### src/rtl/modexp_slot_scheduler.sv
// Two-requester arbiter for a shared modular-exponentiation engine.
// Every grant occupies a fixed SLOT_CYCLES window, so response timing never depends on operands or engine speed.
module modexp_slot_scheduler #(
  parameter int WIDTH       = 8,
  parameter int SLOT_CYCLES = 64
) (
  input  logic             clk,
  input  logic             rst,
  input  logic [1:0]       req,
  input  logic [WIDTH-1:0] base_0,
  input  logic [WIDTH-1:0] exp_0,
  input  logic [WIDTH-1:0] mod_0,
  input  logic [WIDTH-1:0] base_1,
  input  logic [WIDTH-1:0] exp_1,
  input  logic [WIDTH-1:0] mod_1,
  output logic [1:0]       ack,
  output logic [1:0]       rsp_valid,
  output logic [WIDTH-1:0] rsp_data,
  output logic             rsp_err,
  output logic             eng_start,
  output logic [WIDTH-1:0] eng_base,
  output logic [WIDTH-1:0] eng_exp,
  output logic [WIDTH-1:0] eng_mod,
  input  logic             eng_done,
  input  logic [WIDTH-1:0] eng_result,
  output logic             busy,
  output logic             owner
);

  localparam int CW = $clog2(SLOT_CYCLES + 1);

  typedef enum logic [1:0] {
    IDLE  = 2'd0,
    ISSUE = 2'd1,
    RUN   = 2'd2,
    RESP  = 2'd3
  } state_t;

  state_t           state;
  logic [CW-1:0]    timer;
  logic             rr;
  logic             captured;
  logic             illegal;
  logic [WIDTH-1:0] result;

  // Handshake: a requester holds req high until it sees ack[i] for one cycle;
  // the operands are latched on that same edge and may change afterwards.
  // The response is a single rsp_valid[i] pulse exactly SLOT_CYCLES after ack.
  logic             grant_id;
  logic             have_result;
  logic [WIDTH-1:0] final_result;

  assign grant_id     = (req == 2'b11) ? rr : req[1];
  // A done arriving on the closing RUN edge still counts as in-slot.
  assign have_result  = captured | eng_done;
  assign final_result = captured ? result : eng_result;

  always_ff @(posedge clk or posedge rst) begin
    if (rst) begin
      state     <= IDLE;
      timer     <= '0;
      rr        <= 1'b0;
      owner     <= 1'b0;
      captured  <= 1'b0;
      illegal   <= 1'b0;
      result    <= '0;
      ack       <= 2'b00;
      rsp_valid <= 2'b00;
      rsp_data  <= '0;
      rsp_err   <= 1'b0;
      eng_start <= 1'b0;
      eng_base  <= '0;
      eng_exp   <= '0;
      eng_mod   <= '0;
      busy      <= 1'b0;
    end else begin
      ack       <= 2'b00;
      rsp_valid <= 2'b00;
      rsp_data  <= '0;
      rsp_err   <= 1'b0;
      eng_start <= 1'b0;
      case (state)
        IDLE: begin
          if (req != 2'b00) begin
            if (req == 2'b11) rr <= ~rr;
            owner    <= grant_id;
            ack      <= grant_id ? 2'b10 : 2'b01;
            eng_base <= grant_id ? base_1 : base_0;
            eng_exp  <= grant_id ? exp_1 : exp_0;
            eng_mod  <= grant_id ? mod_1 : mod_0;
            busy     <= 1'b1;
            state    <= ISSUE;
          end
        end
        ISSUE: begin
          // A modulus of 0 or 1 is never sent to the engine; the slot still runs.
          illegal   <= (eng_mod < WIDTH'(2));
          eng_start <= (eng_mod >= WIDTH'(2));
          timer     <= CW'(1);
          state     <= RUN;
        end
        RUN: begin
          timer <= timer + CW'(1);
          if (eng_done && !captured) begin
            captured <= 1'b1;
            result   <= eng_result;
          end
          if (timer == CW'(SLOT_CYCLES - 1)) begin
            state            <= RESP;
            rsp_valid[owner] <= 1'b1;
            if (have_result && !illegal) begin
              rsp_data <= final_result;
              rsp_err  <= 1'b0;
            end else begin
              rsp_data <= '0;
              rsp_err  <= 1'b1;
            end
          end
        end
        RESP: begin
          captured <= 1'b0;
          illegal  <= 1'b0;
          timer    <= '0;
          busy     <= 1'b0;
          state    <= IDLE;
        end
        default: begin
          state <= IDLE;
          busy  <= 1'b0;
        end
      endcase
    end
  end

endmodule

### config.mk
export PLATFORM = ihp-sg13g2
export DESIGN_NAME = modexp_slot_scheduler
export DESIGN_NICKNAME = d
export VERILOG_FILES = /design/src/rtl/modexp_slot_scheduler.sv
export SDC_FILE = /design/constraint.sdc
export NUM_CORES = 1
export LEC_CHECK = 0
export CAP_MARGIN = 25
export CORE_MARGIN = 20
export CORE_UTILIZATION = 45
export DETAILED_ROUTE_END_ITERATION = 8
export DONT_BUFFER_PORTS = 1
export MAX_ROUTING_LAYER = Metal4
export PLACE_DENSITY = 0.68
export SLEW_MARGIN = 20
export SYNTH_ARGS = -nofsm -noshare
export SYNTH_HDL_FRONTEND = slang
export SYNTH_SLANG_ARGS = --single-unit
### constraint.sdc
create_clock -name clk -period 3.42 [get_ports clk]
set_input_delay 0.171 -clock clk [delete_from_list [all_inputs] [get_ports clk]]
set_output_delay 0.171 -clock clk [all_outputs]
set_load 0.005 [all_outputs]
==> results of run 1 <==
[final cells by class]
class                           instances  area share, %
Timing Repair Buffer                   80          15.23
Clock buffer                           17          6.091
Sequential cell                        60          45.69
Multi-Input combinational cell        185          30.43
Clock inverter                          4         0.3384
Inverter                               26          2.228
[power groups by stage]
| stage | clock network (W) | logic, W | registers, W |
|---|---|---|---|
| finish | 0.000550 | 0.0000872 | 0.000980 |
| global placement | 0 | 0.0000550 | 0.000989 |
| detailed placement | 0 | 0.0000568 | 0.000989 |
| CTS | 0.000558 | 0.0000832 | 0.000981 |
| global route | 0.000591 | 0.0000948 | 0.000982 |
| floorplan | 0 | 0.0000483 | 0.000983 |
[cell usage in the layout, fill, tap and decap left out, drive strengths merged, types with 7 or more instances in the layout]
cell,netlist,routed
a21oi,13,13
a221oi,18,18
a22oi,19,19
and2,18,18
buf,26,53
dfrbpq,60,60
dlygate4sd3,0,44
inv,26,30
mux2,9,9
nand2,7,7
nand3,11,11
nand4,15,15
nor2,11,11
nor2b,11,11
nor3,10,10
o21ai,27,27
[cells by family (layout without fill, tap and decap cells)]
family	count (synthesis)	after routing	synth area share, %
and+or+nand+nor	92	92	16.22
DFF	60	60	55.54
AOI/OAI and AO/OA	78	78	16.03
xor gates and xnor gates	6	6	1.646
buffers and inverters	52	127	7.474
muxes	9	9	3.086
[per-layer routing]
metal / vias to the layer above / global-route usage (%)
Metal5: - / -
Metal4: 0 / 0
Metal1: 1259 / -
Metal3: 59 / 11.34
Metal2: 1174 / 19.28
[path summary, 6_finish.rpt]
check                         endpoint  cells past startpoint  slack, ps
max                        eng_base[1]                      6       1840
max in group asynchronous           rr                      4       2570
min reg2reg                         rr                      1        310
max reg2reg                eng_base[1]                      6       1840
min                        rsp_data[6]                      3         10
min in group asynchronous     timer[1]                      1        100
[flip-flops by register name, indices dropped and copies added (netlist names)]
name and cells:
owner 1, eng_base 8, eng_exp 8, rsp_data 8, eng_start 1, illegal 1, captured 1, rsp_valid 2
rr 1, state 2, ack 2, result 8, eng_mod 8, timer 7, rsp_err 1, busy 1
[worst min-delay path, stage by stage]
cell	delay (ps)
nor2b_1	60
a21oi_1	40
nor3_1	30
[repair_timing]
item	CTS	global route
gates resized for setup	0	0
endpoints found under the hold margin	36	3
hold buffers	41	3
[through the flow]
stage / cell area, sq um / util [%] / worst slack (ps) / instances
after detailed placement: 5302 / 48.10 / 2217 / 307
after global placement: 5302 / 48.10 / 2291 / 307
after CTS: 6385 / 57.93 / 1891 / 369
after floorplan: 5293 / - / 1989 / 297
after global routing: 6434 / 58.37 / 1743 / 372
final: 6434 / 58.37 / 1837 / 372
==> run summary, run 1 <==
sequential cell area fraction in the yosys report: 55.54%
Well Taps: 0
post-CTS setup buffers: 0
TNS Setup: 0 ps
RR Startpoint: state[1]
WL/cell: 31.69 microns
Core ar.: 0.01102 sq mm
DR DRC count: 0
startpoint types: flip-flop
status: complete, but fails checks
switching component of the power: 0.0002494 W
gr ovfl total: 0
min cycle time layout: 1583 ps
Seq pwr share: 60.6%
Highest Signal Layer: Metal4
DP Wirelength: 8273 microns
count of mapped cells out of synthesis: 297
failing checks: fanout limit
Synth Net Count: 358
Highest Clock Rate: 631.7 MHz
Post-synth top cells: 60 x dfrbpq_1, 27 x o21ai_1, 25 x inv_1
vias in the first global route: 2526
chip width: 148.5 microns
worst-margin pin slew: 458.9 ps
WP buf/inv: 3
Synth area leader: dfrbpq_1
global-route wire length before repair: 17840 microns
Worst-Skew Late Latency: 330 ps
nets: 431
Layout fillers: 564
sequence of cells on the critical path: or2_1 > buf_1 > buf_1 > o21ai_1 > nand3_1 > dlygate4sd3_1
Final Hold Violating Endpoints: 0
Tcrit/Tclk final: 46.29%
Routed WL: 11790 microns
GRT Total Usage: 10.32%
layout cell share with drive strength beyond 1: 5.645%
most common cell in the netlist: dfrbpq_1
pins over their fanout limit: 1
Pint: 0.001368 W
wl on Metal2: 6470 microns
Crit Path Max Fanout: 8
CP dominant cell by count: buf_1
Initial Util: 48.02%
Metal4 Routed Length: 225 microns
Max-Cap Viols: 0
DR WL Metal3: 5093 microns
maximum buffer depth of the clock tree: 2
RSZ-0062 raised after global routing: false
Layout area overhead: 21.56%
diode count: 0
Hold WS: 10.63 ps
Pwr Density: 251.4 mW/mm^2
slowest cell on the critical path: dlygate4sd3_1
IO Pins: 101
Clock transition at path regs: 30 ps
post-synth cell types: 31
Seq cells post-synth: 60
Rows: 27
Worst EP arrival: 1790 ps
initial antenna violation count: 0
Top delay family on crit path: buffers and inverters
Main synth FF type: dfrbpq_1
kind of critical path: flip-flop to flip-flop
largest net degree at the start of global routing: 28
Clk network pwr share: 34.0%
Hold Crit Class: input port to flip-flop
die area: 0.02204 sq mm
CTS Sinks: 60
multi-input logic area: 0.001958 sq mm
Max-slew headroom: 81.70%
DRT Pass-1 Iters: 4
Port Buffer Count: 0
Syn. warnings: 1
die height: 148.5 microns
LEAKAGE: 332.9 nW
syn avg cell area: 17.82 sq um
power consumption: 0.001618 W
Via-to-Cell Ratio: 6.699
Seq. cell area: 0.002939 sq mm
Critical Path RT: 3630 ps
Synth Cell Area: 0.005293 sq mm
Max stage delay on crit path: 400 ps
maximum vdd drop: 3.318 mV
clk root buf: buf_4
CTS HTree Levels: 4
DRT iter0 DRCs: 152
CTS tree: built
Layout Skew: 4.194 ps
Slew Viols, Final: 0
top cells by area, synth: dfrbpq_1 56%, a221oi_1 4.9%, o21ai_1 4.6%, a22oi_1 3.9%, and2_1 3.1%
combinational share of power: 5.4%
GP Congestion: 0.7104
Sw Share: 15.42%
CTS Buf Count: 17
post-route ant nets: 0
Critical Path End Type: flip-flop
DR vias: 2492
setup violators final: 0
top cell type's share of synthesized area: 55.54%
Hold Crit Start: eng_result[6]
Critical path origin: state[1]
Note: power is estimated with default switching activity, not from simulation.
==> inputs of run 2 (changes only) <==
- PLACE_DENSITY: 0.68 -> 0.71
- clock period: 3.42 -> 1.4 ns (I/O delays scaled with it)
==> run summary, run 2 (synthesized netlist as in run 1, its figures left out) <==
multi-input logic area: 0.001967 sq mm
Cell Area, Placed: 0.005325 sq mm
startpoint types: input port
slowest cell on the critical path: dlygate4sd3_1
DR vias: 2594
CTS Buf Count: 17
setup violators final: 0
Final Hold Violating Endpoints: 4
die height: 148.5 microns
pins over their fanout limit: 1
Layout area overhead: 26.36%
DRT Pass-1 Iters: 4
crit path capture: eng_mod[3]
Crit Path Max Fanout: 24
Worst EP arrival: 1550 ps
GRT Total Usage: 10.49%
R2R Setup Slk: 80 ps
TNS Setup: 0 ps
kind of critical path: input port to flip-flop
most frequent cells in the layout: 59 x dfrbpq_1, 56 x dlygate4sd3_1, 29 x inv_1, 29 x buf_1, 27 x o21ai_1
final core utilization: 60.67%
Finished Cell Area: 0.006688 sq mm
Clock transition at path regs: 30 ps
Levels on crit path: 7
Worst-Skew Late Latency: 340 ps
largest net degree at the start of global routing: 26
commonest non-fill, non-tap cell in the layout: dfrbpq_1
die area: 0.02204 sq mm
clk root buf: buf_4
GP Congestion: 0.7224
Critical Path End Type: flip-flop
vias in the first global route: 2639
Seq. cell area: 0.002941 sq mm
Critical Path RT: 1620 ps
Critical path origin: req[1]
Via-to-Cell Ratio: 6.720
Rows: 27
DRT iter0 DRCs: 260
number of cells on the worst reg-to-reg path: 6
RSZ-0062 raised after global routing: false
CTS Sinks: 60
Hold Crit Class: input port to flip-flop
layout cell share with drive strength beyond 1: 8.808%
Well Taps: 0
maximum vdd drop: 6.577 mV
initial antenna violation count: 0
CP dominant cell by count: dlygate4sd3_1
nets: 445
diode count: 0
IO Pins: 101
Max stage delay on crit path: 430 ps
Hold WS: -5.631 ps
LEAKAGE: 328.1 nW
DR DRC count: 0
worst r2r dst: eng_base[3]
chip width: 148.5 microns
status: complete, but fails checks
sequence of cells on the critical path: dlygate4sd3_1 > inv_2 > buf_1 > buf_2 > a221oi_1 > a22oi_1 > dlygate4sd3_1
Layout fillers: 532
CTS HTree Levels: 4
Pwr Density: 599.3 mW/mm^2
Core ar.: 0.01102 sq mm
Top delay family on crit path: buffers and inverters
gr ovfl total: 0
Routed WL: 12260 microns
Highest Clock Rate: 753.4 MHz
failing checks: hold timing, fanout limit
WP buf/inv: 5
worst-margin pin slew: 446.9 ps
Tcrit/Tclk final: 94.81%
power consumption: 0.004008 W
Initial Util: 48.02%
maximum buffer depth of the clock tree: 2
Max-slew headroom: 82.18%
global-route wire length before repair: 18060 microns
DP Wirelength: 8433 microns
Port Buffer Count: 0
Layout Skew: 5.885 ps
CTS tree: built
Max-Cap Viols: 0
WL/cell: 31.75 microns
min cycle time layout: 1327 ps
RR Startpoint: state[1]
number of cells on the worst hold path: 3
post-route ant nets: 0
Slew Viols, Final: 0
-- run 2: worst min path at each step --
stage,start,to,slack (ps)
floorplan,base_0[0],eng_base[0],180
global placement,req[0],ack[0],170
detailed placement,req[0],ack[0],170
CTS,exp_1[5],eng_exp[5],0.5
global route,req[1],eng_mod[6],0.04
finish,req[1],eng_mod[1],-6
-- run 2: through the flow --
step                      std cells  setup slack (ps)
after floorplan                 297             69.51
after global placement          307             250.3
after detailed placement        307             241.1
after CTS                       381             17.30
after global routing            386             11.29
final                           386             72.67
-- run 2: what timing repair did --
| action | in CTS | in global routing |
|---|---|---|
| setup endpoints to repair | 0 | 12 |
| setup buffers | 0 | 1 |
| hold buffers | 53 | 3 |
| hold endpoints to repair | 47 | 2 |
| gates resized for setup | 0 | 9 |
-- run 2: worst register-to-register path, stage delays in order (launching register included) --
cell	delay, ps
dfrbpq_1	240
nor2_2	120
buf_2	140
buf_1	140
nand4_1	150
nand3_1	60
dlygate4sd3_1	360
-- run 2: final cells by class --
class                      instances  share of cell area (%)
clock buffer                      17                   5.860
clock inverter                     4                  0.3256
inverter                          26                   2.143
multi-input combinational        185                   29.41
sequential                        60                   43.98
timing repair buffer              94                   18.29
-- run 2: metal layers --
layer   part of all wire, %  wire length, microns  vias to the layer above  track usage [%]
Metal1                    -                     -                     1286                -
Metal2                   51                  6286                     1199            19.49
Metal3                   43                  5281                      109            11.28
Metal4                  5.6                   687                        0           0.4651
Metal5                    0                     0                        -                -
-- run 2: report_power, final --
part | switching, W | internal [W] | total (W)
Sequential | 0.0000380 | 0.00236 | 0.00240
Combinational | 0.000105 | 0.000150 | 0.000254
Clock | 0.000489 | 0.000869 | 0.00136
==> inputs of run 3 (changes only) <==
- CORE_UTILIZATION: 45 -> 55
- PLACE_DENSITY: 0.71 -> 0.83
==> run summary, run 3 (synthesized netlist as in run 1, its figures left out) <==
status: complete, but fails checks
failing checks: fanout limit
DR vias: 2827
clk root buf: buf_4
post-CTS setup buffers: 0
CTS Sinks: 60
worst-margin pin slew: 389.6 ps
min cycle time layout: 1330 ps
Cell Area, Placed: 0.005342 sq mm
Layout area overhead: 26.98%
Tcrit/Tclk final: 94.98%
Rows: 25
Max-slew headroom: 84.46%
Highest Clock Rate: 752.0 MHz
Worst-Skew Late Latency: 330 ps
RSZ-0062 raised after global routing: false
die height: 138.1 microns
layout cell share with drive strength beyond 1: 7.673%
Via-to-Cell Ratio: 7.230
pins over their fanout limit: 1
Finished Cell Area: 0.006721 sq mm
DR DRC count: 0
IO Pins: 101
Layout Skew: 3.879 ps
commonest non-fill, non-tap cell in the layout: dfrbpq_1
DP Wirelength: 8215 microns
final core utilization: 72.63%
Crit Path Max Fanout: 5
startpoint types: flip-flop
Slew Viols, Final: 0
CTS Buf Count: 17
wl on Metal2: 7017 microns
gr ovfl total: 0
Worst EP arrival: 1540 ps
R2R Setup Slk: 70 ps
nets: 450
Hold Crit Class: input port to flip-flop
global-route wire length before repair: 19860 microns
TNS Setup: 0 ps
most frequent cells in the layout: 59 x dfrbpq_1, 56 x dlygate4sd3_1, 35 x buf_1
Port Buffer Count: 0
initial antenna violation count: 0
Layout fillers: 363
Well Taps: 0
diode count: 0
post-route ant nets: 0
maximum buffer depth of the clock tree: 2
Critical Path RT: 1610 ps
maximum vdd drop: 6.922 mV
Initial Util: 57.20%
GRT Total Usage: 13.30%
Max-Cap Viols: 0
kind of critical path: flip-flop to flip-flop
Non-Filler Instances: 391
Metal4 Routed Length: 1450 microns
Clock transition at path regs: 30 ps
Routed WL: 13290 microns
largest net degree at the start of global routing: 17
DRT Pass-1 Iters: 4
placed cells: 311
GP Congestion: 0.7050
CTS HTree Levels: 4
DRT iter0 DRCs: 325
Final Hold Violating Endpoints: 0
setup violators final: 0
Critical Path End Type: flip-flop
vias in the first global route: 2595
DR WL Metal3: 4818 microns
WL/cell: 33.98 microns
Pwr Density: 598.3 mW/mm^2
LEAKAGE: 221.2 nW
Core ar.: 0.009253 sq mm
chip width: 138.1 microns
die area: 0.01907 sq mm
CTS tree: built
## run 3: final cells by class
| type | count | area [sq um] | area share, % |
|---|---|---|---|
| inverters | 26 | 143.3 | 2.133 |
| clock buffers | 17 | 391.9 | 5.832 |
| clock inverters | 4 | 21.77 | 0.3240 |
| multi-input cells | 185 | 1960 | 29.16 |
| repair buffers | 99 | 1263 | 18.79 |
| flip-flops and latches | 60 | 2941 | 43.76 |
## run 3: worst paths after layout
check,start,to,depth (start not counted)
min in group asynchronous,rst,result[3],2
worst min register to register,rr,rr,1
worst max register to register,rr,eng_base[0],5
worst max-delay path,rr,eng_base[0],5
worst min-delay path,req[1],eng_base[7],3
max in group asynchronous,rst,captured,4
## run 3: metrics by stage
stage	setup slack [ps]	hold slack (ps)	total power, W
floorplan	69.51	179.8	0.002520
global placement	350.8	175.9	0.002551
detailed placement	297.4	177.2	0.002559
CTS	29.55	0.4593	0.004008
global route	8.243	0.1167	0.004119
finish	70.23	5.546	0.004021
## run 3: worst max-delay path: stages (launching register included)
cell and delay (ps):
dfrbpq_1 200, nor2b_1 220, buf_1 200, o21ai_1 100, a22oi_1 100, dlygate4sd3_1 380
## run 3: repair_timing
action	4_1_cts	5_1_grt
hold buffers	57	0
gates resized for setup	0	9
hold endpoints to repair	49	0
endpoints found under the setup margin	0	6
## run 3: routing by layer
metal   up-vias  share of wire [%]  GRT usage, %
Metal4        0                 11         1.213
Metal1     1296                  -             -
Metal5        -                  0             -
Metal2     1312                 53         27.54
Metal3      219                 36         11.69
## run 3: power breakdown
group | switching [W] | internal, W | total (W)
Clock | 0.000493 | 0.000867 | 0.00136
Sequential | 0.0000398 | 0.00236 | 0.00240
Combinational | 0.000116 | 0.000147 | 0.000263
Total | 0.000648 | 0.00337 | 0.00402
